`config.mk`:
```
export PLATFORM = ihp-sg13g2
export DESIGN_NAME = ga25_vram_sched_flat
export DESIGN_NICKNAME = d
export VERILOG_FILES = /design/src/rtl/ga25_pkg.sv /design/src/rtl/ga25_vram_sched_if.sv /design/src/rtl/ga25_cpu_port.sv /design/src/rtl/ga25_vram_sched.sv /design/src/flat_wrapper.sv
export SDC_FILE = /design/constraint.sdc
export NUM_CORES = 1
export LEC_CHECK = 0
export ABC_AREA = 1
export BUFFER_PORTS_ARGS = -buffer_cell sg13g2_buf_2
export CAP_MARGIN = 20
export CORE_UTILIZATION = 45
export DETAILED_ROUTE_END_ITERATION = 8
export PLACE_DENSITY_LB_ADDON = 0.2
export SYNTH_ARGS = -nofsm -noshare
export SYNTH_HDL_FRONTEND = slang
export SYNTH_SLANG_ARGS = --single-unit
```
`constraint.sdc`:
```
create_clock -name clk -period 4.7 [get_ports clk]
set_input_delay 0.94 -clock clk [delete_from_list [all_inputs] [get_ports clk]]
set_output_delay 0.94 -clock clk [all_outputs]
set_load 0.01 [all_outputs]
```
`src/rtl/ga25_pkg.sv`:
```
// ga25_pkg: shared types and slot decoding for the GA25 VRAM scheduler.
// Optional byte-enable support is selected with the GA25_VRAM_BE_EN macro.
package ga25_pkg;

  typedef enum logic [1:0] {
    SLOT_IDX,
    SLOT_ATTR,
    SLOT_OBJ,
    SLOT_CPU
  } slot_kind_e;

  // Address distance between consecutive layers' rowscroll/rowselect tables.
  localparam int ROWSCROLL_STRIDE = 'h200;

  typedef struct packed {
    slot_kind_e kind;
    logic [1:0] layer;  // tile layer for SLOT_IDX/SLOT_ATTR
    logic [1:0] word;   // sprite word for SLOT_OBJ
  } slot_t;

  // Map a tick of the round to its owner. Two ticks per slot; slots run
  // L0 idx, L0 attr, ..., L(N-1) attr, obj 0..O-1, CPU.
  function automatic slot_t slot_decode(input int unsigned tick,
                                        input int unsigned num_layers,
                                        input int unsigned obj_words);
    int unsigned slot;
    slot_t       s;
    slot    = tick >> 1;
    s.kind  = SLOT_CPU;
    s.layer = '0;
    s.word  = '0;
    if (slot < 2 * num_layers) begin
      s.kind  = slot[0] ? SLOT_ATTR : SLOT_IDX;
      s.layer = 2'(slot >> 1);
    end else if (slot < 2 * num_layers + obj_words) begin
      s.kind = SLOT_OBJ;
      s.word = 2'(slot - 2 * num_layers);
    end
    return s;
  endfunction

endpackage

```
`src/rtl/ga25_vram_sched_if.sv`:
```
// ga25_vram_sched_if: CPU-side VRAM access bus (level request, busy, read data).
// The cpu_be member exists only when GA25_VRAM_BE_EN is defined.
interface ga25_vram_sched_if #(
  parameter int ADDR_W = 15,
  parameter int DATA_W = 16
);

  logic              cpu_req;
  logic              cpu_wr;
  logic [ADDR_W-1:0] cpu_addr;
  logic [DATA_W-1:0] cpu_din;
  logic [DATA_W-1:0] cpu_dout;
  logic              busy;
`ifdef GA25_VRAM_BE_EN
  logic [DATA_W/8-1:0] cpu_be;

  modport master (output cpu_req, cpu_wr, cpu_addr, cpu_din, cpu_be,
                  input  cpu_dout, busy);
  modport slave  (input  cpu_req, cpu_wr, cpu_addr, cpu_din, cpu_be,
                  output cpu_dout, busy);
`else
  modport master (output cpu_req, cpu_wr, cpu_addr, cpu_din,
                  input  cpu_dout, busy);
  modport slave  (input  cpu_req, cpu_wr, cpu_addr, cpu_din,
                  output cpu_dout, busy);
`endif

endinterface

```
`src/rtl/ga25_cpu_port.sv`:
```
// ga25_cpu_port: CPU request edge detect, request latch, busy and read data.
// With GA25_VRAM_BE_EN the byte enables are latched alongside the request.
module ga25_cpu_port
  import ga25_pkg::*;
#(
  parameter int ADDR_W = 15,
  parameter int DATA_W = 16
) (
  input  logic                clk,
  input  logic                reset,
  ga25_vram_sched_if.slave    cpu,
  input  logic                done,     // capture tick of an issued access
  input  logic [DATA_W-1:0]   q,
  output logic                wr,
  output logic [ADDR_W-1:0]   addr,
`ifdef GA25_VRAM_BE_EN
  output logic [DATA_W/8-1:0] be,
`endif
  output logic [DATA_W-1:0]   din
);

  logic req_q;

  // Accept a new request only on a rising edge of cpu_req while idle;
  // the completing capture has priority and returns read or written data.
  always_ff @(posedge clk or posedge reset) begin
    if (reset) begin
      req_q        <= 1'b0;
      cpu.busy     <= 1'b0;
      cpu.cpu_dout <= '0;
      wr           <= 1'b0;
      addr         <= '0;
      din          <= '0;
`ifdef GA25_VRAM_BE_EN
      be           <= '0;
`endif
    end else begin
      // NOTE: non-blocking so every register samples pre-edge values,
      // which is what makes req_q a one-clock-delayed copy for the edge detect.
      req_q <= cpu.cpu_req;
      if (done) begin
        cpu.busy     <= 1'b0;
        cpu.cpu_dout <= wr ? din : q;
      end else if (cpu.cpu_req && !req_q && !cpu.busy) begin
        cpu.busy <= 1'b1;
        wr       <= cpu.cpu_wr;
        addr     <= cpu.cpu_addr;
        din      <= cpu.cpu_din;
`ifdef GA25_VRAM_BE_EN
        be       <= cpu.cpu_be;
`endif
      end
    end
  end

endmodule

```
`src/rtl/ga25_vram_sched.sv`:
```
// ga25_vram_sched: fixed-round VRAM slot scheduler for tile layers, sprite
// list and one CPU slot, with a rowscroll/rowselect round after line_start.
// Define GA25_VRAM_BE_EN to enable CPU byte-masked writes.
module ga25_vram_sched
  import ga25_pkg::*;
#(
  parameter int NUM_LAYERS = 2,
  parameter int OBJ_WORDS  = 3,
  parameter int ADDR_W     = 15,
  parameter int DATA_W     = 16,
  parameter int OBJ_BASE   = 'h7700,
  parameter int RS_BASE    = 'h7800,
  parameter int RSEL_BASE  = 'h7c00
) (
  input  logic                         clk,
  input  logic                         reset,
  input  logic                         ce,
  output logic                         ce_pix,
  input  logic                         line_start,
  input  logic [9:0]                   line,
  input  logic [10*NUM_LAYERS-1:0]     y_ofs,
  input  logic [ADDR_W*NUM_LAYERS-1:0] layer_addr,
  output logic [DATA_W*NUM_LAYERS-1:0] layer_idx,
  output logic [DATA_W*NUM_LAYERS-1:0] layer_attr,
  output logic [NUM_LAYERS-1:0]        layer_load,
  output logic [10*NUM_LAYERS-1:0]     rowscroll,
  output logic [10*NUM_LAYERS-1:0]     rowselect,
  output logic [DATA_W-1:0]            obj_word,
  output logic [OBJ_WORDS-1:0]         obj_sel,
  ga25_vram_sched_if.slave             cpu,
  output logic [ADDR_W-1:0]            vram_addr,
  output logic                         vram_we,
  output logic [DATA_W/8-1:0]          vram_be,
  output logic [DATA_W-1:0]            vram_data,
  input  logic [DATA_W-1:0]            vram_q
);

  localparam int                ROUND  = 2 * (2 * NUM_LAYERS + OBJ_WORDS + 1);
  localparam int                TICK_W = $clog2(ROUND);
  localparam logic [TICK_W-1:0] LAST   = TICK_W'(ROUND - 1);

  logic [TICK_W-1:0] tick;        // tick most recently executed
  logic [TICK_W-1:0] tick_n;      // tick executed on the next ce
  slot_t             slot_n;
  logic [ADDR_W-1:0] obj_addr;
  logic              rs_round;
  logic              cpu_issued;  // CPU slot was driven with a pending request
  logic              cpu_done;

  logic              cpu_wr_l;
  logic [ADDR_W-1:0] cpu_addr_l;
  logic [DATA_W-1:0] cpu_din_l;

  logic [9:0]        y_cur;
  logic [ADDR_W-1:0] la_cur;
  logic [ADDR_W-1:0] layer_off;
  logic [8:0]        rs_row;
  logic [ADDR_W-1:0] drive_addr;

  assign tick_n = (tick == LAST) ? '0 : tick + 1'b1;
  assign slot_n = slot_decode(32'(tick_n), NUM_LAYERS, OBJ_WORDS);
  // A ce with the next tick odd is a capture tick; line_start is only honoured there.
  assign ce_pix = ce & ~tick[0];

  assign cpu_done = ce & tick_n[0] & (slot_n.kind == SLOT_CPU) & cpu_issued;

  ga25_cpu_port #(.ADDR_W(ADDR_W), .DATA_W(DATA_W)) u_cpu_port (
    .clk   (clk),
    .reset (reset),
    .cpu   (cpu),
    .done  (cpu_done),
    .q     (vram_q),
    .wr    (cpu_wr_l),
    .addr  (cpu_addr_l),
`ifdef GA25_VRAM_BE_EN
    .be    (vram_be),
`endif
    .din   (cpu_din_l)
  );

`ifndef GA25_VRAM_BE_EN
  assign vram_be = '1;
`endif

  // Address for the slot about to be driven, including rowscroll substitution.
  always_comb begin
    // NOTE: every combinational output gets a default first so no path
    // through the case/if leaves it unassigned, which would infer a latch.
    y_cur      = '0;
    la_cur     = '0;
    drive_addr = cpu_addr_l;
    for (int k = 0; k < NUM_LAYERS; k++) begin
      if (slot_n.layer == 2'(k)) begin
        y_cur  = y_ofs[k*10 +: 10];
        la_cur = layer_addr[k*ADDR_W +: ADDR_W];
      end
    end
    layer_off = ADDR_W'(32'(slot_n.layer) * ROWSCROLL_STRIDE);
    rs_row    = 9'(y_cur + line);
    case (slot_n.kind)
      SLOT_IDX:  drive_addr = rs_round ? ADDR_W'(RS_BASE) + layer_off + ADDR_W'(rs_row)
                                       : la_cur;
      SLOT_ATTR: drive_addr = rs_round ? ADDR_W'(RSEL_BASE) + layer_off + ADDR_W'(line[7:0])
                                       : la_cur | ADDR_W'(1);
      SLOT_OBJ:  drive_addr = obj_addr;
      default:   drive_addr = cpu_addr_l;
    endcase
  end

  // Slot sequencer: drive on even ticks, capture on odd ticks, restart on line_start.
  always_ff @(posedge clk or posedge reset) begin
    if (reset) begin
      tick       <= LAST;
      obj_addr   <= ADDR_W'(OBJ_BASE);
      rs_round   <= 1'b0;
      cpu_issued <= 1'b0;
      vram_addr  <= '0;
      vram_we    <= 1'b0;
      vram_data  <= '0;
      layer_idx  <= '0;
      layer_attr <= '0;
      layer_load <= '0;
      rowscroll  <= '0;
      rowselect  <= '0;
      obj_word   <= '0;
      obj_sel    <= '0;
    end else begin
      vram_we <= 1'b0;
      if (ce) begin
        layer_load <= '0;
        obj_sel    <= '0;
        tick       <= tick_n;
        if (!tick_n[0]) begin
          vram_addr <= drive_addr;
          if (slot_n.kind == SLOT_OBJ) obj_addr <= obj_addr + 1'b1;
          if (slot_n.kind == SLOT_CPU) begin
            cpu_issued <= cpu.busy;
            vram_we    <= cpu.busy & cpu_wr_l;
            vram_data  <= cpu_din_l;
          end
        end else begin
          for (int k = 0; k < NUM_LAYERS; k++) begin
            if (slot_n.layer == 2'(k)) begin
              if (slot_n.kind == SLOT_IDX) begin
                if (rs_round) rowscroll[k*10 +: 10] <= vram_q[9:0];
                else          layer_idx[k*DATA_W +: DATA_W] <= vram_q;
              end
              if (slot_n.kind == SLOT_ATTR) begin
                if (rs_round) rowselect[k*10 +: 10] <= vram_q[9:0];
                else begin
                  layer_attr[k*DATA_W +: DATA_W] <= vram_q;
                  layer_load[k]                  <= 1'b1;
                end
              end
            end
          end
          if (slot_n.kind == SLOT_OBJ) begin
            obj_word <= vram_q;
            for (int j = 0; j < OBJ_WORDS; j++) begin
              if (slot_n.word == 2'(j)) obj_sel[j] <= 1'b1;
            end
          end
          if (slot_n.kind == SLOT_CPU) cpu_issued <= 1'b0;
          if (tick_n == LAST) rs_round <= 1'b0;
        end
        if (ce_pix && line_start) begin
          tick     <= LAST;
          obj_addr <= ADDR_W'(OBJ_BASE);
          rs_round <= 1'b1;
        end
      end
    end
  end

endmodule
```
`src/flat_wrapper.sv`:
```
// flat-port wrapper written by rule: the top's interface ports become plain ports
module ga25_vram_sched_flat import ga25_pkg::*;
#(
  parameter int NUM_LAYERS = 2,
  parameter int OBJ_WORDS  = 3,
  parameter int ADDR_W     = 15,
  parameter int DATA_W     = 16,
  parameter int OBJ_BASE   = 'h7700,
  parameter int RS_BASE    = 'h7800,
  parameter int RSEL_BASE  = 'h7c00
)
  (clk, reset, ce, ce_pix, line_start, line, y_ofs, layer_addr, layer_idx, layer_attr, layer_load, rowscroll, rowselect, obj_word, obj_sel, vram_addr, vram_we, vram_be, vram_data, vram_q, cpu_cpu_req, cpu_cpu_wr, cpu_cpu_addr, cpu_cpu_din, cpu_cpu_dout, cpu_busy);
  ga25_vram_sched_if #(.ADDR_W(ADDR_W), .DATA_W(DATA_W)) cpu_i ();
  input  logic clk;
  input  logic reset;
  input  logic ce;
  output logic ce_pix;
  input  logic line_start;
  input  logic [9:0] line;
  input  logic [10*NUM_LAYERS-1:0] y_ofs;
  input  logic [ADDR_W*NUM_LAYERS-1:0] layer_addr;
  output logic [DATA_W*NUM_LAYERS-1:0] layer_idx;
  output logic [DATA_W*NUM_LAYERS-1:0] layer_attr;
  output logic [NUM_LAYERS-1:0] layer_load;
  output logic [10*NUM_LAYERS-1:0] rowscroll;
  output logic [10*NUM_LAYERS-1:0] rowselect;
  output logic [DATA_W-1:0] obj_word;
  output logic [OBJ_WORDS-1:0] obj_sel;
  output logic [ADDR_W-1:0] vram_addr;
  output logic vram_we;
  output logic [DATA_W/8-1:0] vram_be;
  output logic [DATA_W-1:0] vram_data;
  input  logic [DATA_W-1:0] vram_q;
  input wire logic [$bits(cpu_i.cpu_req)-1:0] cpu_cpu_req;
  input wire logic [$bits(cpu_i.cpu_wr)-1:0] cpu_cpu_wr;
  input wire logic [$bits(cpu_i.cpu_addr)-1:0] cpu_cpu_addr;
  input wire logic [$bits(cpu_i.cpu_din)-1:0] cpu_cpu_din;
  output wire logic [$bits(cpu_i.cpu_dout)-1:0] cpu_cpu_dout;
  output wire logic [$bits(cpu_i.busy)-1:0] cpu_busy;
  assign cpu_i.cpu_req = cpu_cpu_req;
  assign cpu_i.cpu_wr = cpu_cpu_wr;
  assign cpu_i.cpu_addr = cpu_cpu_addr;
  assign cpu_i.cpu_din = cpu_cpu_din;
  assign cpu_cpu_dout = cpu_i.cpu_dout;
  assign cpu_busy = cpu_i.busy;
  ga25_vram_sched #(.NUM_LAYERS(NUM_LAYERS), .OBJ_WORDS(OBJ_WORDS), .ADDR_W(ADDR_W), .DATA_W(DATA_W), .OBJ_BASE(OBJ_BASE), .RS_BASE(RS_BASE), .RSEL_BASE(RSEL_BASE)) u_core (.clk(clk), .reset(reset), .ce(ce), .ce_pix(ce_pix), .line_start(line_start), .line(line), .y_ofs(y_ofs), .layer_addr(layer_addr), .layer_idx(layer_idx), .layer_attr(layer_attr), .layer_load(layer_load), .rowscroll(rowscroll), .rowselect(rowselect), .obj_word(obj_word), .obj_sel(obj_sel), .cpu(cpu_i), .vram_addr(vram_addr), .vram_we(vram_we), .vram_be(vram_be), .vram_data(vram_data), .vram_q(vram_q));
endmodule
```
# ---- Word-level counts from Yosys, hierarchy flattened
# Cells that the tools add are included.
dict set report totals {
  wordCells 119
  register_bits 228
  output_inout_bits 177
  in_bits 113
}
dict set report op_classes {
  add_sub_neg 8
  bitwise 9
  magnitude_cmp 2
  eq_ne 9
  muxes 40
  n_reduce_logical 27
}
# operator count
set op_table {}
lappend op_table {{2-to-1 mux 15 bit} 7}
lappend op_table {{case mux 15 bit (3 select lines)} 1}
lappend op_table {{AND reduction 5 bit} 8}
lappend op_table {{2-to-1 mux 1 bit} 20}
lappend op_table {{2-to-1 mux 9 bit} 2}
lappend op_table {{2-to-1 mux 16 bit} 1}
lappend op_table {{adder 15 x 1 -> 15 bit (second input constant)} 1}
lappend op_table {{adder 15 x 8 -> 15 bit} 1}
lappend op_table {{adder 15 x 9 -> 15 bit} 1}
lappend op_table {{adder 11 x 12 -> 13 bit (first input constant)} 1}
lappend op_table {{adder 12 x 12 -> 13 bit (first input constant)} 1}
lappend op_table {{AND reduction 3 bit} 4}
lappend op_table {{2-to-1 mux 2 bit} 5}
lappend op_table {{adder 9 bit} 1}
lappend op_table {{== test 4 bit (second input constant)} 2}
lappend op_table {{2-to-1 mux 4 bit} 2}
lappend op_table {{nonzero test 2 bit} 4}
lappend op_table {{== test 2 x 1 -> 1 bit (second input constant)} 3}
lappend op_table {{== test 2 bit (second input constant)} 3}
lappend op_table {{zero test 2 bit} 3}
lappend op_table {{less-than comparator 3 bit (second input constant)} 2}
lappend op_table {{2-to-1 mux 3 bit} 2}
lappend op_table {{AND reduction 2 bit} 3}
lappend op_table {{AND 1 bit} 5}
lappend op_table {{6 further kinds} 12}

# ---- Longest topological paths before layout
# Gate-level depths: netlist of the first run.
dict set report depth {
  depth_word 11
  mapped_depth 26
}

# ---- Modules after synthesis
# A second synthesis of the first run with hierarchy kept.
dict set report hier_totals {
  cells_unflattened 1119
  area_unflattened_um2 18635.4
}
# mod seq_area_each_um2 area_each_um2 cells_each instances
set by_module_without_submodules {}
lappend by_module_without_submodules {ga25_vram_sched 8720.0 14447.7 837 1}
lappend by_module_without_submodules {ga25_cpu_port 2449.4 4187.6 282 1}

# ---- Least setup slack after synthesis of the first run
# No wires, ideal clock.
dict set report synth_path {
  kind {in2reg}
  start {input port ce}
  end {register u_core.obj_addr[9]}
  t_arrival_ns 2.139
  setup_slack_ns 2.436
  path_stages 13
  setup_ns 0.125
  t_required_ns 4.575
  cell_sequence {buf_1 > inv_1 > nor2_1 > inv_1 > nor2_1 > buf_2 > inv_1 > nor2_1 > nand2_1 > inv_1 > nand2_1 > o21ai_1 > a21oi_1}
}
dict set report synth_between {
  elab_chain_cells 4
  elab_cells_between_ends 6
  cone_classes {1 x eq/ne; 1 x mux; 1 x bitwise; 3 x reduce/logical}
}
# item line
set synth_rtl {}
lappend synth_rtl {{start, declared} flat_wrapper.sv:16} ;# input logic ce;
lappend synth_rtl {{AND 1 bit} ga25_vram_sched.sv:63} ;# assign ce_pix = ce & ~tick[0];
lappend synth_rtl {{logical AND 1 bit} ga25_vram_sched.sv:166} ;# if (ce_pix && line_start) begin
lappend synth_rtl {{inequality test 2 bit (no line) or nonzero test 2 bit (tied branches)} n/a}
lappend synth_rtl {{AND reduction 3 bit (no line)} n/a}
lappend synth_rtl {{end signal, assigned} ga25_vram_sched.sv:114} ;# obj_addr <= ADDR_W'(OBJ_BASE);
lappend synth_rtl {{end signal, assigned} ga25_vram_sched.sv:135} ;# if (slot_n.kind == SLOT_OBJ) obj_addr <= obj_addr + 1'b1;
lappend synth_rtl {{end signal, assigned} ga25_vram_sched.sv:168} ;# obj_addr <= ADDR_W'(OBJ_BASE);
lappend synth_rtl {{end, declared} ga25_vram_sched.sv:45} ;# logic [ADDR_W-1:0] obj_addr;
# Several ways; a longest one is shown, not always the timed one.
# A chain may end at the register's enable or synchronous reset.

# ---- Final worst setup path of the first run
dict set report layout_path {
  start {register u_core.tick[0]}
  end {register u_core.u_cpu_port.addr[5]}
}
dict set report layout_between {
  elab_chain_cells 10
  elab_cells_between_ends 14
  cone_classes {1 x add/sub; 2 x order compare; 2 x eq/ne; 4 x mux; 4 x bitwise; 1 x reduce/logical}
}
# item line
set layout_rtl {}
lappend layout_rtl {{start, declared} ga25_vram_sched.sv:42} ;# logic [TICK_W-1:0] tick;
lappend layout_rtl {{start signal, assigned} ga25_vram_sched.sv:132} ;# tick <= tick_n;
lappend layout_rtl {{adder 4 x 1 -> 4 bit or == test 4 bit (tied branches)} ga25_vram_sched.sv:60} ;# assign tick_n = (tick == LAST) ? '0 : tick + 1'b1;
lappend layout_rtl {{2-to-1 mux 4 bit (*)} ga25_vram_sched.sv:60}
lappend layout_rtl {{less-than comparator 3 bit} ga25_pkg.sv:35} ;# end else if (slot < 2 * num_layers + obj_words) begin
lappend layout_rtl {{2-to-1 mux 1 bit} ga25_pkg.sv:35}
lappend layout_rtl {{2-to-1 mux 2 bit} ga25_pkg.sv:32} ;# if (slot < 2 * num_layers) begin
lappend layout_rtl {{== test 2 bit} ga25_vram_sched.sv:65} ;# assign cpu_done = ce & tick_n[0] & (slot_n.kind == SLOT_CPU) & cpu_issued;
lappend layout_rtl {{AND 1 bit (*) (2 in series)} ga25_vram_sched.sv:65}
lappend layout_rtl {{inverter 1 bit (no line) (*)} n/a}
lappend layout_rtl {{AND reduction 2 bit (no line) (*)} n/a}
lappend layout_rtl {{end signal, assigned} ga25_cpu_port.sv:47} ;# addr <= cpu.cpu_addr;
lappend layout_rtl {{end, declared} ga25_cpu_port.sv:15} ;# output logic [ADDR_W-1:0] addr,
# Mark *: on every way between the ends. The rest lies on a longest branch, timed or not.

==> results of run 1 <==
[metrics by stage]
step / hold slack, ns / setup WS, ns
floorplan: 0.2678 / 1.597
global placement: 0.2767 / 1.809
detailed placement: 0.2801 / 1.785
CTS: 0.2880 / 1.942
global route: 0.2998 / 1.650
finish: 0.2843 / 1.989
[worst max-delay path: stages, from the launching register on]
cell and delay, ns:
dfrbpq_1 0.25, nor2_1 0.12, nor2b_1 0.14, nand2_1 0.10
nor2_1 0.30, inv_1 0.17, nor3_1 0.42, inv_1 0.10
nand3b_1 0.16, buf_1 0.19, buf_1 0.18, buf_1 0.25
mux2_1 0.21
[registers in the layout, indices dropped and copies added, names as in the netlist, 2 cells and up]
name and cells:
u_core.layer_idx 32, u_core.vram_addr 15, u_core.layer_attr 32, u_core.rowselect 20
u_core.u_cpu_port.cpu.cpu_dout 16, u_core.u_cpu_port.addr 15, u_core.u_cpu_port.din 16, u_core.tick 4
u_core.obj_addr 15, u_core.layer_load 2, u_core.obj_word 16, u_core.rowscroll 20
u_core.vram_data 16, u_core.obj_sel 3
[metal layers]
| layer | vias up | part of all wire | track usage | wire [microns] |
|---|---|---|---|---|
| Metal5 | - | 0 | 0 | 0 |
| Metal4 | 0 | 0.013 | 0 | 572 |
| Metal3 | 96 | 0.49 | 0.1772 | 21380 |
| Metal2 | 3896 | 0.49 | 0.2214 | 21270 |
| Metal1 | 4415 | - | - | - |
[cells by family after synthesis]
logic type / Yosys count
and+or+nand+nor: 351
xor gates and xnor gates: 8
other: 1
buffers and inverters: 153
AOI/OAI and AO/OA: 278
DFF: 228
muxes: 32
[report_power, final]
part           switching, mW  total (mW)  internal (mW)
clock network          0.575        1.71           1.13
registers              0.298        3.96           3.66
logic                   1.04        1.79          0.752
total                   1.91        7.46           5.54
[cell usage in the layout (no fill, tap or decap), drive strengths merged, types with 16 or more instances in the layout]
cell type and count:
dfrbpq 228, o21ai 173, nand3 27, buf 438, inv 91, nor3 16
a21oi 75, mux2 32, nand2 186, nor2 79, nand2b 24
[cell type report]
type                       count  area, sq um  area share
sequential                   228        11170      0.4883
multi-input combinational    669         6125      0.2678
timing repair buffer         397         3397      0.1485
clock buffer                  41         1664     0.07274
inverter                      90        491.7     0.02150
tie                            2        14.52   0.0006346
clock inverter                 1        10.89   0.0004760
[worst paths after layout]
kind                                                   to  depth (start not counted)  slack, ns
worst max-delay path            u_core.u_cpu_port.addr[5]                         12       1.99
worst min-delay path                u_core.layer_attr[28]                          2       0.28
worst max register to register  u_core.u_cpu_port.addr[5]                         12       1.99
worst min register to register      u_core.layer_attr[28]                          2       0.28
max in group asynchronous            u_core.rowselect[17]                          7       2.67
min in group asynchronous             u_core.vram_data[0]                          2       0.90
==> flow_metrics.env, run 1 <==
export IMPL_synthesis_area_per_instance_sq_um=17.42
export IMPL_antenna_found_initial=0
export IMPL_drv_slew=0
export IMPL_wl_per_cell_microns=30.27
export IMPL_final_min_clock_period_ns=2.711
export IMPL_die_h_microns=236.7
export IMPL_dpl_cell_area_sq_um=21200
export IMPL_rows=52
export IMPL_synth_xor_area_frac=0.006344
export IMPL_hp_class="reg2reg"
export IMPL_yosysSeqAreaShare=0.6102
export IMPL_ant_nets=0
export IMPL_cts_tree="done"
export IMPL_synthMuxAreaShare=0.03172
export IMPL_fmax_mhz=368.9
export IMPL_synth_comb_area_leader="simple AND/OR/NAND/NOR gates"
export IMPL_grt_pass1_vias=8844
export IMPL_yosysMostFrequentCell="dfrbpq_1"
export IMPL_drt_iter0_markers=396
export IMPL_num_fill_cells=2089
export IMPL_critical_path_class="reg2reg"
export IMPL_holdBufCountCts=0
export IMPL_rsz0062_at_grt="false"
export IMPL_grt_overflow_total=0
export IMPL_drv_cap=0
export IMPL_finalNetCount=1539
export IMPL_synth_cell_types=30
export IMPL_tap_cells=0
export IMPL_synth_common_cells="228 x dfrbpq_1, 173 x o21ai_1, 171 x nand2_1"
export IMPL_p_leak_nw=1196
export IMPL_clk_latency_ns=0.29
export IMPL_post_dp_hpwl_microns=34610
export IMPL_die_area_sq_um=56020
export IMPL_grt_pass1_wl_microns=63600
export IMPL_status="completed"
export IMPL_finalSetupViolations=0
export IMPL_min_delay_start="u_core.layer_attr[28]"
export IMPL_syn_inst=1051
export IMPL_post_route_period_util=0.5768
export IMPL_cts_buffers=38
export IMPL_grt_usage=0.09880
export IMPL_post_cts_setup_buffers=0
export IMPL_cp_max_fo=8
export IMPL_final_util=0.5786
export IMPL_stdcell_count=1428
export IMPL_drive_gt1_frac=0.2423
export IMPL_gp_congestion=0.5407
export IMPL_cts_reportedPaths_clkPinSlew_ns=0.03
export IMPL_synth_top_area_frac=0.6102
export IMPL_slew_headroom=0.8057
export IMPL_power_density_nw_per_um2=326.0
export IMPL_cts_root_buffer="buf_8"
export IMPL_drv_fanout=0
export IMPL_cts_max_level=3
export IMPL_ios=290
export IMPL_drt_total_wl_microns=43230
export IMPL_tightestPinTransition_ns=0.4873
export IMPL_clock_skew_ns=0.007021
export IMPL_final_cell_area_sq_um=22870
export IMPL_post_cts_resized=0
export IMPL_crit_start="u_core.tick[0]"
export IMPL_cts_buffer_depth=3
export IMPL_p_total_mw=7.455
export IMPL_synth_compound_area_frac=0.1442
export IMPL_antennaDiodeCount=0
export IMPL_critPathCaptureType="register"
export IMPL_core_area_sq_um=39530
export IMPL_rr_startpoint="u_core.tick[0]"
export IMPL_synth_top_flop_cell="dfrbpq_1"
export IMPL_finalSetupTns_ns=0
export IMPL_yosys_warnings=1
export IMPL_synthSimpleGateAreaFrac=0.1524
export IMPL_vias_per_cell=5.887
export IMPL_cts_sinks=228
export IMPL_ys_seq_elements=228
export IMPL_finalHoldViolCount=0
export IMPL_first_pass_iters=4
export IMPL_start_util=0.4630
export IMPL_grt_max_degree=9
export IMPL_cp_arrival_ns=2.88
export IMPL_die_w_microns=236.7
export IMPL_placedCellCount=1386
export IMPL_synthesis_area_sq_um=18300
export IMPL_remaining_drc_errors=0
export IMPL_synth_area_leader_cell="dfrbpq_1"
export IMPL_synthToLayoutAreaGrowth_pct=24.96
export IMPL_crit_required_ns=4.87
export IMPL_io_buffer_count=284
export IMPL_num_vias=8407
export IMPL_synthTopCellsByArea="dfrbpq_1 61%, o21ai_1 8.6%, nand2_1 6.8%"
export IMPL_cp_start_kind="register"
export IMPL_vdd_drop_max_mv=6.512
No activity file was read; power rests on OpenSTA's default activity.
==> inputs of run 2 (changes only) <==
--- a/config.mk
+++ b/config.mk
@@ -5,7 +5,7 @@
 export SDC_FILE = /design/constraint.sdc
 export NUM_CORES = 1
 export LEC_CHECK = 0
-export ABC_AREA = 1
+export ABC_AREA = 0
 export BUFFER_PORTS_ARGS = -buffer_cell sg13g2_buf_2
 export CAP_MARGIN = 20
 export CORE_UTILIZATION = 45
==> constraint.sdc (replaced) <==
create_clock -name clk -period 2.75 [get_ports clk]
set_input_delay 0.55 -clock clk [delete_from_list [all_inputs] [get_ports clk]]
set_output_delay 0.55 -clock clk [all_outputs]
set_load 0.01 [all_outputs]
==> flow_metrics.env, run 2 <==
export IMPL_status="completed"
export IMPL_synth_common_cells="228 x dfrbpq_1, 187 x mux2_1, 70 x buf_1"
export IMPL_holdPathEnd="u_core.vram_addr[1]"
export IMPL_cp_start_kind="register"
export IMPL_grt_usage=0.09501
export IMPL_drive_gt1_frac=0.2707
export IMPL_multiInputGateArea_sq_um=7000
export IMPL_cts_tree="done"
export IMPL_rsz0062_at_grt="false"
export IMPL_die_w_microns=240.3
export IMPL_cts_buffers=38
export IMPL_fmax_mhz=459.2
export IMPL_antennaDiodeCount=0
export IMPL_post_route_period_util=0.7918
export IMPL_p_leak_nw=1282
export IMPL_post_dp_hpwl_microns=34190
export IMPL_r2r_cells=10
export IMPL_vias_per_cell=6.101
export IMPL_clock_skew_ns=0.009530
export IMPL_post_cts_setup_buffers=0
export IMPL_finalNetCount=1356
export IMPL_num_vias=7596
export IMPL_antenna_found_initial=0
export IMPL_synthToLayoutAreaGrowth_pct=23.12
export IMPL_gp_congestion=0.5674
export IMPL_critical_path_class="reg2reg"
export IMPL_die_area_sq_um=57730
export IMPL_rows=53
export IMPL_synthesis_area_sq_um=18960
export IMPL_remaining_drc_errors=0
export IMPL_power_density_nw_per_um2=555.5
export IMPL_path_cells="buf_1 -> nor2_1 -> mux2_1 -> nand4_1 -> nor3_2 -> nand4_1 -> nor4_2 -> and3_1 -> nand3_1 -> a21oi_1"
export IMPL_io_buffer_count=284
export IMPL_drv_cap=0
export IMPL_die_h_microns=240.3
export IMPL_clk_latency_ns=0.29
export IMPL_yosysMostFrequentCell="dfrbpq_1"
export IMPL_grt_pass1_vias=8189
export IMPL_drv_slew=0
export IMPL_post_cts_resized=0
export IMPL_wl_per_cell_microns=34.08
export IMPL_synthTopCellsByArea="dfrbpq_1 59%, mux2_1 18%, o21ai_1 2.8%"
export IMPL_synth_top_area_frac=0.5891
export IMPL_synthesis_area_per_instance_sq_um=21.30
export IMPL_cts_max_level=3
export IMPL_hp_class="reg2reg"
export IMPL_grt_overflow_total=0
export IMPL_yosysSeqAreaShare=0.5891
export IMPL_synth_cell_types=34
export IMPL_critPathCaptureType="register"
export IMPL_cp_top_family="simple AND/OR/NAND/NOR gates"
export IMPL_final_common_cell="buf_2"
export IMPL_cp_common_cell="nand4_1"
export IMPL_slew_headroom=0.7997
export IMPL_cts_root_buffer="buf_8"
export IMPL_cts_buffer_depth=3
export IMPL_holdBufCountCts=0
export IMPL_rr_startpoint="u_core.tick[2]"
export IMPL_cts_sinks=228
export IMPL_max_stage_delay_ns=0.31
export IMPL_start_util=0.4618
export IMPL_tap_cells=0
export IMPL_grt_max_degree=9
export IMPL_cts_reportedPaths_clkPinSlew_ns=0.02
export IMPL_layout_common_cells="289 x buf_2, 228 x dfrbpq_1, 187 x mux2_1"
export IMPL_core_area_sq_um=41060
export IMPL_worstHoldPathCells=2
export IMPL_cp_arrival_ns=2.34
export IMPL_final_util=0.5685
export IMPL_regToRegSetupSlack_ns=0.57
export IMPL_finalSetupViolations=0
export IMPL_grt_pass1_wl_microns=62710
export IMPL_yosys_warnings=1
export IMPL_first_pass_iters=4
export IMPL_finalSetupTns_ns=0
export IMPL_ant_nets=0
export IMPL_final_min_clock_period_ns=2.178
export IMPL_drt_total_wl_microns=42430
export IMPL_drt_iter0_markers=324
export IMPL_holdWs_ns=0.2827
export IMPL_drv_fanout=0
export IMPL_min_delay_start="u_core.vram_addr[1]"
export IMPL_top_regs="u_core.layer_attr (32), u_core.layer_idx (32)"
export IMPL_path_buf_inv=1
export IMPL_ios=290
export IMPL_num_fill_cells=2113
export IMPL_cp_max_fo=8
export IMPL_crit_required_ns=2.91
export IMPL_finalHoldViolCount=0
export IMPL_synth_area_leader_cell="dfrbpq_1"
export IMPL_critPathSlowestCell="nand4_1"
export IMPL_regArea_sq_um=11170
export IMPL_ys_seq_elements=228
export IMPL_rr_endpoint="u_core.obj_addr[14]"
export IMPL_syn_inst=890
export IMPL_vdd_drop_max_mv=6.405
export IMPL_synth_top_flop_cell="dfrbpq_1"
export IMPL_tightestPinTransition_ns=0.5022
==> run 2: cell count changes after synthesis, moves of 20 or more <==
cell	delta
buf_1	+20
mux2_1	+155
nand2_1	-119
a21oi_1	-25
inv_1	-65
o21ai_1	-115
nor2_1	-39
==> run 2: layout make-up <==
class	instances	area share
Tie cell	2	0.0006218
Clock buffer	41	0.07127
Clock inverter	1	0.0004663
Multi-Input combinational cell	560	0.2999
Inverter	25	0.005907
Sequential cell	228	0.4785
Timing Repair Buffer	388	0.1434
==> run 2: logic make-up after synthesis <==
group	count (synthesis)	synth area share
AOI/OAI and AO/OA	143	0.07519
and+or+nand+nor	205	0.09589
DFF	228	0.5891
other	1	0.0003828
muxes	187	0.1790
buffers and inverters	101	0.04134
xor gates and xnor gates	25	0.01914
==> run 2: metal layers <==
metal | share of wire | vias up | track usage | wire [microns]
Metal4 | 0.015 | 0 | 0 | 656
Metal1 | - | 3993 | - | -
Metal3 | 0.48 | 91 | 0.1633 | 20520
Metal2 | 0.50 | 3512 | 0.2221 | 21250
Metal5 | 0 | - | 0 | 0
==> run 2: how the worst max path moves through the flow <==
| stage | start | endpoint | cells past startpoint |
|---|---|---|---|
| after CTS | u_core.tick[2] | u_core.obj_addr[14] | 10 |
| after global routing | u_core.tick[2] | u_core.obj_addr[14] | 10 |
| final | u_core.tick[2] | u_core.obj_addr[14] | 10 |
| after detailed placement | ce | u_core.obj_addr[14] | 10 |
| after floorplan | reset | u_core.cpu_issued | 1 |
| after global placement | ce | u_core.obj_addr[14] | 10 |
==> run 2: worst min-delay path: stages (launching register included) <==
cell      delay (ns)
dfrbpq_1        0.17
inv_1           0.03
a21oi_1         0.05
==> run 2: report_power, final <==
part | internal [mW] | switching, mW
logic | 1.60 | 1.61
clock network | 1.93 | 0.978
registers | 6.31 | 0.543
==> run 2: stage by stage <==
stage | instances | cell area (sq um) | worst slack, ns | power, mW
global placement | 1203 | 21670 | 0.4648 | 10.08
floorplan | 891 | 18970 | 0.03707 | 8.669
detailed placement | 1203 | 21670 | 0.4224 | 10.13
finish | 1245 | 23340 | 0.5725 | 12.97
CTS | 1245 | 23340 | 0.5938 | 13.04
global route | 1245 | 23340 | 0.4083 | 13.54
